<file path="src/rtl/mux_sched_pkg.sv">
// Shared types and helpers for the round-robin mux scheduler.
package mux_sched_pkg;

    typedef enum logic [1:0] {
        IDLE  = 2'd0,
        ISSUE = 2'd1,
        RESP  = 2'd2
    } sched_state_t;

    // Width needed to hold a requester index; never narrower than one bit.
    function automatic int id_width(input int n);
        return (n < 2) ? 1 : $clog2(n);
    endfunction

endpackage

</file>
<file path="src/rtl/mux_if.sv">
// Connection between the scheduler (master) and the shared 2:1 mux (slave).
interface mux_if #(
    parameter int DATA_WITH = 12
);
    logic [DATA_WITH-1:0] a;
    logic [DATA_WITH-1:0] b;
    logic                 sel;
    logic [DATA_WITH-1:0] y;

    modport master (output a, output b, output sel, input y);
    modport slave  (input a, input b, input sel, output y);
endinterface

</file>
<file path="src/rtl/rr_arbiter.sv">
// Combinational round-robin pick: first set request at or above the pointer, wrapping.
module rr_arbiter
    import mux_sched_pkg::*;
#(
    parameter  int NUM_REQ = 4,
    localparam int ID_W    = id_width(NUM_REQ)
) (
    input  logic [NUM_REQ-1:0] i_req,
    input  logic [ID_W-1:0]    i_ptr,
    input  logic               i_en,
    output logic [NUM_REQ-1:0] o_gnt,
    output logic [ID_W-1:0]    o_idx,
    output logic               o_valid
);
    logic [ID_W:0]      w_sum;
    logic [ID_W-1:0]    w_cand;
    logic               w_hit;
    logic [NUM_REQ-1:0] w_gnt;
    logic [ID_W-1:0]    w_idx;

    // Walk candidates ptr, ptr+1, ... modulo NUM_REQ and keep the first requester seen.
    always_comb begin
        w_sum  = '0;
        w_cand = '0;
        w_hit  = 1'b0;
        w_gnt  = '0;
        w_idx  = '0;
        for (int i = 0; i < NUM_REQ; i++) begin
            w_sum = {1'b0, i_ptr} + (ID_W + 1)'(i);
            if (w_sum >= (ID_W + 1)'(NUM_REQ)) begin
                w_sum = w_sum - (ID_W + 1)'(NUM_REQ);
            end
            w_cand = w_sum[ID_W-1:0];
            if (i_en && !w_hit && i_req[w_cand]) begin
                w_hit         = 1'b1;
                w_idx         = w_cand;
                w_gnt[w_cand] = 1'b1;
            end
        end
    end

    assign o_gnt   = w_gnt;
    assign o_idx   = w_idx;
    assign o_valid = w_hit;
endmodule

</file>
<file path="src/rtl/mux_rr_scheduler.sv">
// Shares one combinational mux among NUM_REQ requesters, one transaction in flight.
// Output handshake: a result transfers on a cycle where o_y_valid and i_y_ready are
// both high; o_y/o_y_id hold steady while o_y_valid is high and i_y_ready is low.
module mux_rr_scheduler
    import mux_sched_pkg::*;
#(
    parameter  int NUM_REQ   = 4,
    parameter  int DATA_WITH = 12,
    localparam int ID_W      = id_width(NUM_REQ)
) (
    input  logic                           i_clk,
    input  logic                           i_rst_n,
    input  logic [NUM_REQ-1:0]             i_req,
    input  logic [NUM_REQ*DATA_WITH-1:0]   i_a,
    input  logic [NUM_REQ*DATA_WITH-1:0]   i_b,
    input  logic [NUM_REQ-1:0]             i_sel,
    output logic [NUM_REQ-1:0]             o_gnt,
    output logic [DATA_WITH-1:0]           o_y,
    output logic [ID_W-1:0]                o_y_id,
    output logic                           o_y_valid,
    input  logic                           i_y_ready,
    output logic                           o_busy,
    mux_if.master                          master_if,
    output sched_state_t                   o_dbg_state
);
    sched_state_t         r_state;
    logic [ID_W-1:0]      r_ptr;
    logic [DATA_WITH-1:0] r_a;
    logic [DATA_WITH-1:0] r_b;
    logic                 r_sel;
    logic [ID_W-1:0]      r_id;
    logic [DATA_WITH-1:0] r_y;
    logic [ID_W-1:0]      r_y_id;

    logic                 w_arb_en;
    logic [NUM_REQ-1:0]   w_gnt;
    logic [ID_W-1:0]      w_idx;
    logic                 w_gnt_valid;

    // Arbitrate from IDLE, or from RESP on the cycle the result is consumed.
    // Gated by reset so no grant strobe leaks out while reset is asserted.
    assign w_arb_en = i_rst_n &&
                      ((r_state == IDLE) || ((r_state == RESP) && i_y_ready));

    rr_arbiter #(
        .NUM_REQ (NUM_REQ)
    ) u_arb (
        .i_req   (i_req),
        .i_ptr   (r_ptr),
        .i_en    (w_arb_en),
        .o_gnt   (w_gnt),
        .o_idx   (w_idx),
        .o_valid (w_gnt_valid)
    );

    // Operand capture on grant plus the IDLE -> ISSUE -> RESP sequencing.
    always_ff @(posedge i_clk or negedge i_rst_n) begin
        if (!i_rst_n) begin
            r_state <= IDLE;
            r_ptr   <= '0;
            r_a     <= '0;
            r_b     <= '0;
            r_sel   <= 1'b0;
            r_id    <= '0;
            r_y     <= '0;
            r_y_id  <= '0;
        end else begin
            if (w_gnt_valid) begin
                r_a   <= i_a[w_idx*DATA_WITH +: DATA_WITH];
                r_b   <= i_b[w_idx*DATA_WITH +: DATA_WITH];
                r_sel <= i_sel[w_idx];
                r_id  <= w_idx;
                r_ptr <= (w_idx == ID_W'(NUM_REQ - 1)) ? '0 : w_idx + 1'b1;
            end
            case (r_state)
                IDLE: begin
                    r_state <= w_gnt_valid ? ISSUE : IDLE;
                end
                ISSUE: begin
                    r_y     <= master_if.y;
                    r_y_id  <= r_id;
                    r_state <= RESP;
                end
                RESP: begin
                    if (i_y_ready) begin
                        r_state <= w_gnt_valid ? ISSUE : IDLE;
                    end
                end
                default: begin
                    r_state <= IDLE;
                end
            endcase
        end
    end

    // The mux always sees the operand registers; only the ISSUE-cycle result is used.
    assign master_if.a   = r_a;
    assign master_if.b   = r_b;
    assign master_if.sel = r_sel;

    assign o_gnt       = w_gnt;
    assign o_y         = r_y;
    assign o_y_id      = r_y_id;
    assign o_y_valid   = (r_state == RESP);
    assign o_busy      = (r_state != IDLE);
    assign o_dbg_state = r_state;
endmodule

</file>
<file path="src/flat_wrapper.sv">
// flat-port wrapper written by rule: the top's interface ports become plain ports
module mux_rr_scheduler_flat import mux_sched_pkg::*;
#(
    parameter  int NUM_REQ   = 4,
    parameter  int DATA_WITH = 12,
    localparam int ID_W      = id_width(NUM_REQ)
)
  (i_clk, i_rst_n, i_req, i_a, i_b, i_sel, o_gnt, o_y, o_y_id, o_y_valid, i_y_ready, o_busy, o_dbg_state, master_if_a, master_if_b, master_if_sel, master_if_y);
  mux_if #(.DATA_WITH(DATA_WITH)) master_if_i ();
  input  logic i_clk;
  input  logic i_rst_n;
  input  logic [NUM_REQ-1:0] i_req;
  input  logic [NUM_REQ*DATA_WITH-1:0] i_a;
  input  logic [NUM_REQ*DATA_WITH-1:0] i_b;
  input  logic [NUM_REQ-1:0] i_sel;
  output logic [NUM_REQ-1:0] o_gnt;
  output logic [DATA_WITH-1:0] o_y;
  output logic [ID_W-1:0] o_y_id;
  output logic o_y_valid;
  input  logic i_y_ready;
  output logic o_busy;
  output sched_state_t o_dbg_state;
  output wire logic [$bits(master_if_i.a)-1:0] master_if_a;
  output wire logic [$bits(master_if_i.b)-1:0] master_if_b;
  output wire logic [$bits(master_if_i.sel)-1:0] master_if_sel;
  input wire logic [$bits(master_if_i.y)-1:0] master_if_y;
  assign master_if_a = master_if_i.a;
  assign master_if_b = master_if_i.b;
  assign master_if_sel = master_if_i.sel;
  assign master_if_i.y = master_if_y;
  mux_rr_scheduler #(.NUM_REQ(NUM_REQ), .DATA_WITH(DATA_WITH)) u_core (.i_clk(i_clk), .i_rst_n(i_rst_n), .i_req(i_req), .i_a(i_a), .i_b(i_b), .i_sel(i_sel), .o_gnt(o_gnt), .o_y(o_y), .o_y_id(o_y_id), .o_y_valid(o_y_valid), .i_y_ready(i_y_ready), .o_busy(o_busy), .master_if(master_if_i), .o_dbg_state(o_dbg_state));
endmodule
</file>
<file path="config.mk">
export PLATFORM = ihp-sg13g2
export DESIGN_NAME = mux_rr_scheduler_flat
export DESIGN_NICKNAME = d
export VERILOG_FILES = /design/src/rtl/mux_sched_pkg.sv /design/src/rtl/mux_if.sv /design/src/rtl/rr_arbiter.sv /design/src/rtl/mux_rr_scheduler.sv /design/src/flat_wrapper.sv
export SDC_FILE = /design/constraint.sdc
export NUM_CORES = 1
export LEC_CHECK = 0
export BUFFER_PORTS_ARGS = -buffer_cell sg13g2_buf_2
export CAP_MARGIN = 5
export CELL_PAD_IN_SITES_DETAIL_PLACEMENT = 1
export CELL_PAD_IN_SITES_GLOBAL_PLACEMENT = 1
export CORE_MARGIN = 22
export CORE_UTILIZATION = 40
export CTS_CLUSTER_SIZE = 8
export DETAILED_ROUTE_END_ITERATION = 10
export PLACE_DENSITY_LB_ADDON = 0.15
export SLEW_MARGIN = 10
export SYNTH_ARGS = -nofsm -noshare
export SYNTH_HDL_FRONTEND = slang
export SYNTH_HIERARCHICAL = 1
export SYNTH_SLANG_ARGS = --single-unit
</file>
<file path="constraint.sdc">
create_clock -name i_clk -period 3.3 [get_ports i_clk]
set_input_delay 0.165 -clock i_clk [delete_from_list [all_inputs] [get_ports i_clk]]
set_output_delay 0.165 -clock i_clk [all_outputs]
set_load 0.01 [all_outputs]
</file>
==> results of run 1 <==
==> synthesized netlist by cell type (all sizes together) <==
master / instances / share of area [%]
a22oi: 27 / 5.3
mux4: 3 / 2.1
a21o: 1 / 0.23
nand3: 1 / 0.17
buf: 22 / 11
nor2b: 12 / 2.2
nor2: 2 / 0.26
mux2: 79 / 26
a221oi: 1 / 0.26
dfrbpq: 45 / 40
nor3: 2 / 0.33
o21ai: 28 / 4.6
xnor2: 1 / 0.26
nand2: 4 / 0.53
a21oi: 4 / 0.76
or2: 1 / 0.17
inv: 30 / 3.0
and2: 6 / 0.99
nand2b: 9 / 1.6
==> final timing paths <==
| path | endpoint | cells after the start | slack, ns | from |
|---|---|---|---|---|
| max | u_core/master_if.b[1]$_DFFE_PN0P_ | 14 | 1.06 | u_core/o_dbg_state[1]$_DFFE_PN0P_ |
| min | u_core/o_y[5]$_DFFE_PN0P_ | 2 | 0.13 | master_if_y[5] |
| max reg2reg | u_core/master_if.b[1]$_DFFE_PN0P_ | 14 | 1.06 | u_core/o_dbg_state[1]$_DFFE_PN0P_ |
| min reg2reg | u_core/master_if.a[7]$_DFFE_PN0P_ | 2 | 0.29 | u_core/master_if.a[7]$_DFFE_PN0P_ |
| max in group asynchronous | u_core/o_y[8]$_DFFE_PN0P_ | 5 | 2.15 | i_rst_n |
| min in group asynchronous | u_core/master_if.a[4]$_DFFE_PN0P_ | 1 | 0.17 | i_rst_n |
==> logic make-up (layout without fill, tap and decap cells) <==
family                 after synthesis  in the layout  share of synthesized area, %
buffers and inverters               52            238                          13.6
AND/OR/NAND/NOR                     37             37                          6.23
multiplexers                        82             82                          28.4
XOR/XNOR                             1              1                         0.265
AO/OA/AOI/OAI                       61             61                          11.2
flip-flops                          45             45                          40.2
==> state kept, by name, summed over array words and instances (netlist names) <==
register / cells
u_core/r_id: 2
u_core/o_y_id: 2
u_core/master_if.b: 12
u_core/r_ptr: 2
u_core/master_if.sel: 1
u_core/master_if.a: 12
u_core/o_dbg_state: 2
u_core/o_y: 12
==> worst max-delay path, delay by kind of cell (launching register included) <==
family	cells	cell delay [ns]
AND/OR/NAND/NOR	6	0.70
buffers and inverters	3	0.57
flip-flops	1	0.23
AO/OA/AOI/OAI	4	0.42
multiplexers	1	0.20
==> per-stage QoR <==
step	hold WS, ns	area [µm²]	setup WS, ns	total power [mW]
floorplan	0.262	5480	1.63	2.50
global placement	0.279	6620	1.15	2.61
detailed placement	0.281	6620	1.03	2.65
CTS	0.116	6770	1.04	2.88
global route	0.101	6770	0.772	3.03
finish	0.126	6770	1.06	2.83
==> power by group <==
group	internal, mW	switching [mW]	total (mW)
Sequential	1.12	0.0859	1.20
Combinational	0.758	0.651	1.41
Clock	0.103	0.119	0.223
Total	1.98	0.857	2.83
==> routing by layer <==
layer,vias up,part of all wire (%)
Metal4,0,0.78
Metal2,1216,53
Metal1,1387,-
Metal5,-,0
Metal3,22,46
==> final cells by class <==
cell class                 instances  area (µm²)  area share, %
clock buffer                       9         131           1.93
multi-input combinational        181        2530           37.4
clock inverter                     3        16.3          0.241
inverter                          30         163           2.41
sequential                        45        2200           32.6
timing repair buffer             196        1720           25.5
==> impl_table.tex, run 1 <==
\begin{tabular}{lr}
\hline
Metric & Value \\
\hline
\multicolumn{2}{l}{\textbf{Outcome}} \\
Result of the run & completed \\
\multicolumn{2}{l}{\textbf{Route}} \\
DRT iter0 DRCs & 88 \\
Routed length on Metal3 & about 6.7 mm \\
Post-DR vias/cell & roughly 5.7 \\
Drt first pass iters & 4 \\
Metal4 wire len & 114 µm \\
Number of DRC violations after detailed routing & 0 \\
Number of nets still failing antenna checks after routing & 0 \\
Average wire per standard cell & 31.4 µm \\
Routed length on Metal2 & 7.71 mm \\
DR vias & approximately 2600 \\
Final wirelength & 14.6 mm \\
\multicolumn{2}{l}{\textbf{Global route}} \\
Metal4 usage in global routing & 0\% \\
GRT Metal3 Usage & 12.5\% \\
Overflow left after global routing & 0 \\
Number of antenna violations at the first check in global routing & 0 \\
Pin count of the biggest net entering global routing & 9 \\
Metal2 Usage GRT & 18.7\% \\
Via count of the first global-routing pass & 2999 \\
Most used routing layer & Metal2 \\
Global-route wire length before repair & 21.8 mm \\
Total global routing track utilization & under 10\% \\
\multicolumn{2}{l}{\textbf{Timing}} \\
Final clock period utilization by the worst path & 68.0\% \\
Clock period minus final worst setup slack & 2.24 ns \\
Fmax & 446 MHz \\
Relative slew margins & between 80\% and 90\% \\
Pins over their fanout limit & 0 \\
Final count of hold timing violations & 0 \\
Transition at the pin with the smallest max-transition slack & $\sim$0.26 ns \\
Final-layout setup total negative slack & 0 ns \\
Final Skew & 0.00535 ns \\
Final Slew Violations & 0 \\
Final setup viols & 0 \\
Unrepaired setup endpoints after global routing & no \\
\multicolumn{2}{l}{\textbf{Placed design}} \\
Post-DP HPWL & 12.4 mm \\
Routability congestion estimate from global placement & between 0.5 and 0.6 \\
Number of buffers inserted by port buffering & 165 \\
Placed Cells incl. Taps & 452 \\
\multicolumn{2}{l}{\textbf{CTS}} \\
CTS H-tree depth & 3 \\
Clock latency at the later pin of the worst-skew pair & approximately 0.23 ns \\
Count of hold-fix buffers inserted at cts & 0 \\
Count of cells resized by post-cts repair & 0 \\
Reg clk slew, reported paths & 0.05 ns \\
Clock tree from TritonCTS & done \\
Buffers from clock root to sink, at most & 2 \\
Number of clock sinks & 45 \\
Clock Tree Root & sg13g2\_buf\_4 \\
Inserted Clock Buffers & 9 \\
Setup Fix Bufs, Post-CTS & 0 \\
\multicolumn{2}{l}{\textbf{Floorplanning}} \\
Standard-cell row count & 30 \\
Vertical extent of the die & 161 µm \\
Chip width & 161 µm \\
Area of the die & 0.0259 mm² \\
Area of the core region & 0.0132 mm² \\
Number of well-tap cells placed & 0 \\
Initial cell density of the core & roughly two fifths \\
Boundary pin count & approximately 170 \\
\multicolumn{2}{l}{\textbf{Finish}} \\
Final standard cell utilization of the core & 51.2\% \\
Area growth from synthesis to layout & 23.5\% \\
Fill cell total of the finished layout & 943 \\
Commonest non-fill, non-tap cells in the layout & sg13g2\_buf\_2 (166), sg13g2\_mux2\_1 (75), sg13g2\_dfrbpq\_1 (45) \\
Final non-filler cell total & approximately 460 \\
Layout cell share with drive strength beyond 1 & 39.7\% \\
Post-layout nets & roughly 580 \\
Most frequent standard cell in the layout excluding fill and tap cells & sg13g2\_buf\_2 \\
\# diodes & 0 \\
\multicolumn{2}{l}{\textbf{Synth}} \\
Instance count of the mapped netlist & around 280 \\
Mean cell area of the mapped netlist & between 15 and 20 µm² \\
Sequential element share of the synthesized area & between 40 and 50\% \\
Synthesized netlist net count & around 400 \\
Library cells used by synthesis & 27 \\
Count of warnings emitted by yosys & 5 \\
Synthesized flop and latch total & 45 \\
Cell Area, Synth & 0.00548 mm² \\
\multicolumn{2}{l}{\textbf{Setup path}} \\
Worst path max stage delay & roughly 0.23 ns \\
Cell at the slowest stage of the critical path & sg13g2\_dfrbpq\_1 \\
Series of cell instances along the critical path & nand2b\_1, nor2b\_1, and2\_1, and2\_1, a22oi\_1, nor2b\_2, nor3\_1, a21oi\_1, buf\_2, buf\_1, buf\_1, mux2\_1, a22oi\_1, o21ai\_1 \\
Type of the setup path with the least slack & register to register \\
Largest fanout of any net on the critical path & 8 \\
Data arrival time at the worst-slack endpoint & 2.35 ns \\
Crit path capture type & register \\
CP Data Required Time & 3.40 ns \\
Startpoint class of the critical path & register \\
\multicolumn{2}{l}{\textbf{Power}} \\
Power density over the cells & 419 mW/mm² \\
Maximum ir drop on the vdd rail & roughly 0.0041 V \\
Static leakage power & 398 nW \\
\multicolumn{2}{l}{\textbf{Flow run}} \\
Max-cap violations & 0 \\
\multicolumn{2}{l}{\textbf{Min path}} \\
Tightest Hold Check Type & input port to register \\
\hline
\end{tabular}
(Power assumes the default switching activity.)
==> run 2, diff against run 1 <==
--- a/config.mk
+++ b/config.mk
@@ -5,12 +5,13 @@
 export SDC_FILE = /design/constraint.sdc
 export NUM_CORES = 1
 export LEC_CHECK = 0
+export ABC_AREA = 1
 export BUFFER_PORTS_ARGS = -buffer_cell sg13g2_buf_2
 export CAP_MARGIN = 5
 export CELL_PAD_IN_SITES_DETAIL_PLACEMENT = 1
 export CELL_PAD_IN_SITES_GLOBAL_PLACEMENT = 1
 export CORE_MARGIN = 22
-export CORE_UTILIZATION = 40
+export CORE_UTILIZATION = 36
 export CTS_CLUSTER_SIZE = 8
 export DETAILED_ROUTE_END_ITERATION = 10
 export PLACE_DENSITY_LB_ADDON = 0.15
==> constraint.sdc (replaced) <==
create_clock -name i_clk -period 2.15 [get_ports i_clk]
set_input_delay 0.1075 -clock i_clk [delete_from_list [all_inputs] [get_ports i_clk]]
set_output_delay 0.1075 -clock i_clk [all_outputs]
set_load 0.01 [all_outputs]
==> impl_table.tex, run 2 <==
\begin{tabular}{lr}
\hline
Metric & Value \\
\hline
\multicolumn{2}{l}{\textbf{Outcome}} \\
Result of the run & completed \\
\multicolumn{2}{l}{\textbf{Min path}} \\
Tightest Hold Check Type & input port to register \\
\multicolumn{2}{l}{\textbf{CTS}} \\
CTS H-tree depth & 3 (unchanged) \\
Clock tree from TritonCTS & done \\
Number of clock sinks & 45 (unchanged) \\
Reg clk slew, reported paths & 0.05 ns (about the same) \\
Buffers from clock root to sink, at most & 2 (unchanged) \\
Inserted Clock Buffers & 9 (unchanged) \\
Clock latency at the later pin of the worst-skew pair & 0.23 ns (about the same) \\
Clock Tree Root & sg13g2\_buf\_4 \\
\multicolumn{2}{l}{\textbf{Synth}} \\
Most instantiated flip-flop cell in the synthesis netlist & sg13g2\_dfrbpq\_1 \\
Most frequently used cell type in the post-synthesis netlist & sg13g2\_nand2\_1 \\
Count of warnings emitted by yosys & 5 (unchanged) \\
Cell Area, Synth & 0.00589 mm² (+7.5\%) \\
Post-synth top area share & 37.4\% (-2.8 points) \\
Cell types occupying the most area after synthesis & sg13g2\_dfrbpq\_1 (37\%), sg13g2\_nand2\_1 (14\%), sg13g2\_nand2b\_1 (10\%) \\
Post-synth top cells & sg13g2\_nand2\_1 (112), sg13g2\_nand2b\_1 (66), sg13g2\_nand3\_1 (63) \\
Mean cell area of the mapped netlist & 13.6 µm² (-31\%) \\
Leading area contributor after synthesis & sg13g2\_dfrbpq\_1 \\
Synthesized netlist net count & 553 (+39\%) \\
Synthesized flop and latch total & 45 (unchanged) \\
Library cells used by synthesis & 30 (+11\%) \\
Instance count of the mapped netlist & 434 (+56\%) \\
Sequential element share of the synthesized area & 37.4\% (-2.8 points) \\
\multicolumn{2}{l}{\textbf{Timing}} \\
Final Skew & 0.0102 ns (+0.00480 ns) \\
Fmax & 511 MHz (+15\%) \\
Clock period minus final worst setup slack & 1.96 ns (-0.285 ns) \\
Relative slew margins & 90.0\% (+0.55 points) \\
Transition at the pin with the smallest max-transition slack & 0.251 ns (-0.0138 ns) \\
Pins over their fanout limit & 0 (unchanged) \\
Final setup viols & 0 (unchanged) \\
Final Slew Violations & 0 (unchanged) \\
Final clock period utilization by the worst path & 91.1\% (+23 points) \\
Final count of hold timing violations & 0 (unchanged) \\
Final-layout setup total negative slack & 0 ns (unchanged) \\
WHS & 0.0699 ns (-0.0566 ns) \\
Setup slack after layout & 0.191 ns (-0.865 ns) \\
Unrepaired setup endpoints after global routing & no \\
\multicolumn{2}{l}{\textbf{Setup path}} \\
R2R cell count & 16 (+2) \\
Crit path capture type & register \\
R2r startpoint & u\_core/o\_dbg\_state[1]\$\_DFFE\_PN0P\_ \\
Largest fanout of any net on the critical path & 8 (unchanged) \\
Critical Path Source & u\_core/o\_dbg\_state[1]\$\_DFFE\_PN0P\_ \\
FF-to-FF setup slack & 0.19 ns (-0.87 ns) \\
Type of the setup path with the least slack & register to register \\
Data arrival time at the worst-slack endpoint & 2.06 ns (-0.29 ns) \\
Startpoint class of the critical path & register \\
End point of the critical path & u\_core/master\_if.a[4]\$\_DFFE\_PN0P\_ \\
CP Data Required Time & 2.26 ns (-1.14 ns) \\
FF-to-FF End & u\_core/master\_if.a[4]\$\_DFFE\_PN0P\_ \\
\multicolumn{2}{l}{\textbf{Global route}} \\
Global-route wire length before repair & 25.9 mm (+19\%) \\
Via count of the first global-routing pass & 3769 (+26\%) \\
Number of antenna violations at the first check in global routing & 0 (unchanged) \\
Pin count of the biggest net entering global routing & 9 (unchanged) \\
Total global routing track utilization & 7.94\% (+0.31 points) \\
Overflow left after global routing & 0 (unchanged) \\
\multicolumn{2}{l}{\textbf{Finish}} \\
Area used by multi-input combinational logic & 0.00300 mm² (+19\%) \\
Reg area & 0.00220 mm² (unchanged) \\
Fill cell total of the finished layout & 1237 (+31\%) \\
Area growth from synthesis to layout & 25.7\% \\
Layout cell share with drive strength beyond 1 & 33.8\% (-5.9 points) \\
Most frequent standard cell in the layout excluding fill and tap cells & sg13g2\_buf\_2 \\
Post-layout nets & 752 (+29\%) \\
\# diodes & 0 (unchanged) \\
Commonest non-fill, non-tap cells in the layout & sg13g2\_buf\_2 (169), sg13g2\_nand2\_1 (111), sg13g2\_nand2b\_1 (66) \\
Area of all placed cells without fillers & 0.00741 mm² (+9.5\%) \\
\multicolumn{2}{l}{\textbf{Route}} \\
Number of DRC violations after detailed routing & 0 (unchanged) \\
Drt first pass iters & 4 (unchanged) \\
Post-DR vias/cell & 5.27 (-6.9\%) \\
DR vias & 3340 (+27\%) \\
Routed length on Metal3 & 8.14 mm (+21\%) \\
Metal4 wire len & 56 µm (-51\%) \\
Average wire per standard cell & 27.4 µm (-13\%) \\
Routed length on Metal2 & 9.16 mm (+19\%) \\
Number of nets still failing antenna checks after routing & 0 (unchanged) \\
Final wirelength & 17.4 mm (+19\%) \\
DRT iter0 DRCs & 90 (+2.3\%) \\
\multicolumn{2}{l}{\textbf{Placed design}} \\
Cell area after placement & 0.00723 mm² (+9.2\%) \\
Post-DP HPWL & 15.0 mm (+20\%) \\
Number of buffers inserted by port buffering & 165 (unchanged) \\
Place WS & -0.0127 ns (-1.05 ns) \\
Routability congestion estimate from global placement & 0.554 (-6.8\%) \\
\multicolumn{2}{l}{\textbf{Floorplanning}} \\
Boundary pin count & 166 (unchanged) \\
Number of well-tap cells placed & 0 (unchanged) \\
Standard-cell row count & 33 (+10\%) \\
Area of the core region & 0.0159 mm² (+20\%) \\
Vertical extent of the die & 172 µm (+6.8\%) \\
Area of the die & 0.0296 mm² (+14\%) \\
Initial cell density of the core & 37.0\% (-4.4 points) \\
Chip width & 172 µm (+6.8\%) \\
\multicolumn{2}{l}{\textbf{Flow run}} \\
Max-cap violations & 0 (unchanged) \\
\hline
\end{tabular}
## run 2: cell count changes after synthesis, moves of 6 or more
cell,delta
sg13g2_o21ai_1,-22
sg13g2_nand2_1,+108
sg13g2_nand3_1,+62
sg13g2_nand2_2,+6
sg13g2_nor2_1,+17
sg13g2_nand2b_1,+58
sg13g2_a22oi_1,-27
sg13g2_mux2_1,-63
sg13g2_nor2_2,+8
sg13g2_nand2b_2,+9
## run 2: worst min path at each step
stage / cells past startpoint / end / startpoint / slack, ns
floorplan: 0 / u_core/master_if.a[0]$_DFFE_PN0P_ / i_rst_n / 0.20
global placement: 2 / u_core/o_y_id[0]$_DFFE_PN0P_ / u_core/o_y_id[0]$_DFFE_PN0P_ / 0.28
detailed placement: 2 / u_core/o_y_id[0]$_DFFE_PN0P_ / u_core/o_y_id[0]$_DFFE_PN0P_ / 0.28
CTS: 2 / u_core/o_y[1]$_DFFE_PN0P_ / master_if_y[1] / 0.06
global route: 2 / u_core/o_y[8]$_DFFE_PN0P_ / master_if_y[8] / 0.03
finish: 2 / u_core/o_y[8]$_DFFE_PN0P_ / master_if_y[8] / 0.07
## run 2: cell families (layout without fill, tap and decap cells)
kind of cell	count (synthesis)	in the layout	synth area share [%]
flops	45	45	37.4
simple gates	303	303	44.2
xor+xnor	2	2	0.493
compound gates	15	15	2.46
mux	12	12	3.69
buf+inv	57	257	11.7
## run 2: layer usage
| metal | vias up | global-route usage, % | share of wire, % |
|---|---|---|---|
| Metal5 | - | 0 | 0 |
| Metal4 | 0 | 0 | 0.32 |
| Metal3 | 12 | 13.2 | 47 |
| Metal2 | 1537 | 19.2 | 53 |
| Metal1 | 1791 | - | - |
## run 2: layout make-up
cell class,instances,area share [%]
multi-input cells,332,40.5
flip-flops and latches,45,29.8
repair buffers,210,24.8
inverters,35,2.96
clock buffers,9,1.76
clock inverters,3,0.220
## run 2: per-stage QoR
stage                     utilization, %  std cells
after floorplan                        -        434
after global placement              45.4        620
after detailed placement            45.4        620
after CTS                           46.3        632
after global routing                46.5        634
final                               46.5        634
## run 2: worst max-delay path: stages, from the launching register on
cell             delay (ns)
sg13g2_dfrbpq_1        0.22
sg13g2_inv_4           0.04
sg13g2_nor2_1          0.10
sg13g2_nor3_1          0.06
sg13g2_buf_1           0.13
sg13g2_nand2_2         0.08
sg13g2_a21oi_2         0.08
sg13g2_nor3_2          0.15
sg13g2_and2_2          0.17
sg13g2_nand2_1         0.07
sg13g2_nand2_2         0.09
sg13g2_buf_4           0.14
sg13g2_buf_1           0.14
sg13g2_buf_2           0.16
sg13g2_nand2b_1        0.09
sg13g2_nand3_1         0.05
sg13g2_nand3_1         0.08
## run 2: what timing repair did
| action | CTS | global route |
|---|---|---|
| setup endpoints to repair | 4 | 21 |
| cloned | 0 | 0 |
| gates resized for setup | 1 | 5 |
| hold endpoints to repair | 0 | 0 |
| setup buffers | 0 | 2 |
| pin swaps | 0 | 1 |
| hold buffers | 0 | 0 |
Power of run 2 is not shown: default switching activity piles up to over one toggle a cycle in this logic, so the estimate is an artifact.
==> run 3, diff against run 2 <==
--- a/config.mk
+++ b/config.mk
@@ -10,6 +10,7 @@
 export CAP_MARGIN = 5
 export CELL_PAD_IN_SITES_DETAIL_PLACEMENT = 1
 export CELL_PAD_IN_SITES_GLOBAL_PLACEMENT = 1
+export CORE_ASPECT_RATIO = 1.4
 export CORE_MARGIN = 22
 export CORE_UTILIZATION = 36
 export CTS_CLUSTER_SIZE = 8
==> impl_table.tex, run 3 (synthesized netlist as in run 2, its figures left out) <==
\begin{tabular}{lr}
\hline
Metric & Value \\
\hline
\multicolumn{2}{l}{\textbf{Placed design}} \\
Routability congestion estimate from global placement & 0.608 (+9.7\%) \\
Number of buffers inserted by port buffering & 165 (unchanged) \\
Placed Cells incl. Taps & 619 (-0.16\%) \\
Post-DP HPWL & 14.8 mm (-1.5\%) \\
\multicolumn{2}{l}{\textbf{Outcome}} \\
Result of the run & completed \\
\multicolumn{2}{l}{\textbf{Floorplanning}} \\
Area of the die & 0.0297 mm² (+0.54\%) \\
Vertical extent of the die & 195 µm (+14\%) \\
Area of the core region & 0.0159 mm² (about the same) \\
Number of well-tap cells placed & 0 (unchanged) \\
Initial cell density of the core & 37.0\% (about the same) \\
Boundary pin count & 166 (unchanged) \\
Standard-cell row count & 39 (+18\%) \\
Chip width & 152 µm (-12\%) \\
\multicolumn{2}{l}{\textbf{Timing}} \\
Pins over their fanout limit & 0 (unchanged) \\
Final Slew Violations & 0 (unchanged) \\
WHS & 0.129 ns (+0.0595 ns) \\
Final clock period utilization by the worst path & 88.9\% (-2.2 points) \\
Transition at the pin with the smallest max-transition slack & 0.254 ns (+0.00314 ns) \\
Clock period minus final worst setup slack & 1.91 ns (-0.0479 ns) \\
Final Skew & 0.00168 ns (-0.00848 ns) \\
Fmax & 523 MHz (+2.5\%) \\
Final-layout setup total negative slack & 0 ns (unchanged) \\
Final count of hold timing violations & 0 (unchanged) \\
Relative slew margins & 89.9\% (-0.13 points) \\
Unrepaired setup endpoints after global routing & no \\
Final setup viols & 0 (unchanged) \\
\multicolumn{2}{l}{\textbf{Route}} \\
DR vias & 3310 (-0.90\%) \\
Post-DR vias/cell & 5.23 (-0.74\%) \\
Number of nets still failing antenna checks after routing & 0 (unchanged) \\
Number of DRC violations after detailed routing & 0 (unchanged) \\
Average wire per standard cell & 26.9 µm (-1.6\%) \\
DRT iter0 DRCs & 119 (+32\%) \\
Drt first pass iters & 4 (unchanged) \\
Final wirelength & 17.0 mm (-1.8\%) \\
\multicolumn{2}{l}{\textbf{Min path}} \\
Tightest Hold Check Type & input port to register \\
\multicolumn{2}{l}{\textbf{Global route}} \\
Global-route wire length before repair & 25.7 mm (-0.61\%) \\
Pin count of the biggest net entering global routing & 9 (unchanged) \\
Total global routing track utilization & 7.77\% (-0.17 points) \\
Via count of the first global-routing pass & 3628 (-3.7\%) \\
Overflow left after global routing & 0 (unchanged) \\
Number of antenna violations at the first check in global routing & 0 (unchanged) \\
\multicolumn{2}{l}{\textbf{CTS}} \\
Number of clock sinks & 45 (unchanged) \\
Count of hold-fix buffers inserted at cts & 0 (unchanged) \\
Clock latency at the later pin of the worst-skew pair & 0.17 ns (-0.06 ns) \\
Clock Tree Root & sg13g2\_buf\_8 \\
CTS H-tree depth & 3 (unchanged) \\
Inserted Clock Buffers & 9 (unchanged) \\
Buffers from clock root to sink, at most & 2 (unchanged) \\
Reg clk slew, reported paths & 0.03 ns (-0.02 ns) \\
Clock tree from TritonCTS & done \\
\multicolumn{2}{l}{\textbf{Setup path}} \\
Startpoint class of the critical path & register \\
Crit path capture type & register \\
Largest fanout of any net on the critical path & 8 (unchanged) \\
CP Data Required Time & 2.19 ns (-0.07 ns) \\
Type of the setup path with the least slack & register to register \\
Data arrival time at the worst-slack endpoint & 1.95 ns (-0.11 ns) \\
\multicolumn{2}{l}{\textbf{Finish}} \\
\# diodes & 0 (unchanged) \\
Layout cell share with drive strength beyond 1 & 34.4\% (+0.69 points) \\
Final non-filler cell total & 633 (-0.16\%) \\
Post-layout nets & 751 (-0.13\%) \\
Most frequent standard cell in the layout excluding fill and tap cells & sg13g2\_buf\_2 \\
Area growth from synthesis to layout & 27.4\% \\
Commonest non-fill, non-tap cells in the layout & sg13g2\_buf\_2 (171), sg13g2\_nand2\_1 (112), sg13g2\_nand2b\_1 (66) \\
\multicolumn{2}{l}{\textbf{Flow run}} \\
Max-cap violations & 0 (unchanged) \\
\hline
\end{tabular}
==> run 3: cell count changes in the layout (fill, tap and decap cells not counted) <==
cell	change
sg13g2_buf_1	-4
sg13g2_buf_2	+2
sg13g2_nand2_1	+1
sg13g2_buf_8	+10
sg13g2_nor3_1	-1
sg13g2_nand2_2	-1
sg13g2_dfrbpq_1	-1
sg13g2_buf_4	-9
sg13g2_dfrbpq_2	+1
sg13g2_nor3_2	+1
==> run 3: area by class of cell <==
class / instances / area [µm²]
clock inverters: 3 / 16.3
inverters: 35 / 220
fillers: 1212 / 8410
repair buffers: 209 / 1850
clock buffers: 9 / 212
flip-flops and latches: 45 / 2210
multi-input cells: 332 / 3000
==> run 3: path summary, 6_finish.rpt <==
check | start | endpoint | slack, ns | cells past startpoint
setup / recovery | u_core/r_ptr[0]$_DFFE_PN0P_ | u_core/master_if.a[8]$_DFFE_PN0P_ | 0.24 | 15
hold / removal | master_if_y[10] | u_core/o_y[10]$_DFFE_PN0P_ | 0.13 | 2
setup reg to reg | u_core/r_ptr[0]$_DFFE_PN0P_ | u_core/master_if.a[8]$_DFFE_PN0P_ | 0.24 | 15
hold reg to reg | u_core/master_if.b[4]$_DFFE_PN0P_ | u_core/master_if.b[4]$_DFFE_PN0P_ | 0.29 | 2
max in group asynchronous | i_rst_n | u_core/master_if.a[6]$_DFFE_PN0P_ | 1.24 | 4
min in group asynchronous | i_rst_n | u_core/master_if.sel$_DFFE_PN0P_ | 0.36 | 2
==> run 3: critical path, stage by stage, from the launching register on <==
cell,delay [ns]
sg13g2_dfrbpq_2,0.24
sg13g2_buf_1,0.14
sg13g2_nand2_1,0.07
sg13g2_nand2_1,0.08
sg13g2_nand2_2,0.06
sg13g2_nand2_2,0.04
sg13g2_nor2_2,0.06
sg13g2_nor3_2,0.14
sg13g2_and2_2,0.16
sg13g2_nand2_1,0.05
sg13g2_nand2_1,0.09
sg13g2_buf_1,0.20
sg13g2_buf_1,0.24
sg13g2_nand2b_1,0.10
sg13g2_nand3_1,0.05
sg13g2_nand3_1,0.07
==> run 3: routing by layer <==
layer	vias to the layer above	part of all wire [%]	routed length (µm)	GRT usage (%)
Metal5	-	0	0	0
Metal4	0	0.33	57	0.0153
Metal3	14	42	7110	11.4
Metal2	1505	58	9880	20.9
Metal1	1791	-	-	-
==> run 3: stage by stage <==
stage	setup WS [ns]	area, µm²	utilization [%]
after CTS	0.0966	7470	46.9
after global routing	0.0143	7510	47.2
after global placement	0.189	7240	45.5
final	0.239	7510	47.2
after detailed placement	0.109	7240	45.5
after floorplan	0.559	5890	-
==> run 3: timing repair <==
action	4_1_cts	5_1_grt
setup endpoints to repair	0	20
setup buffers	0	2
gates resized for setup	0	5
Power of run 3 is left out for the same reason.
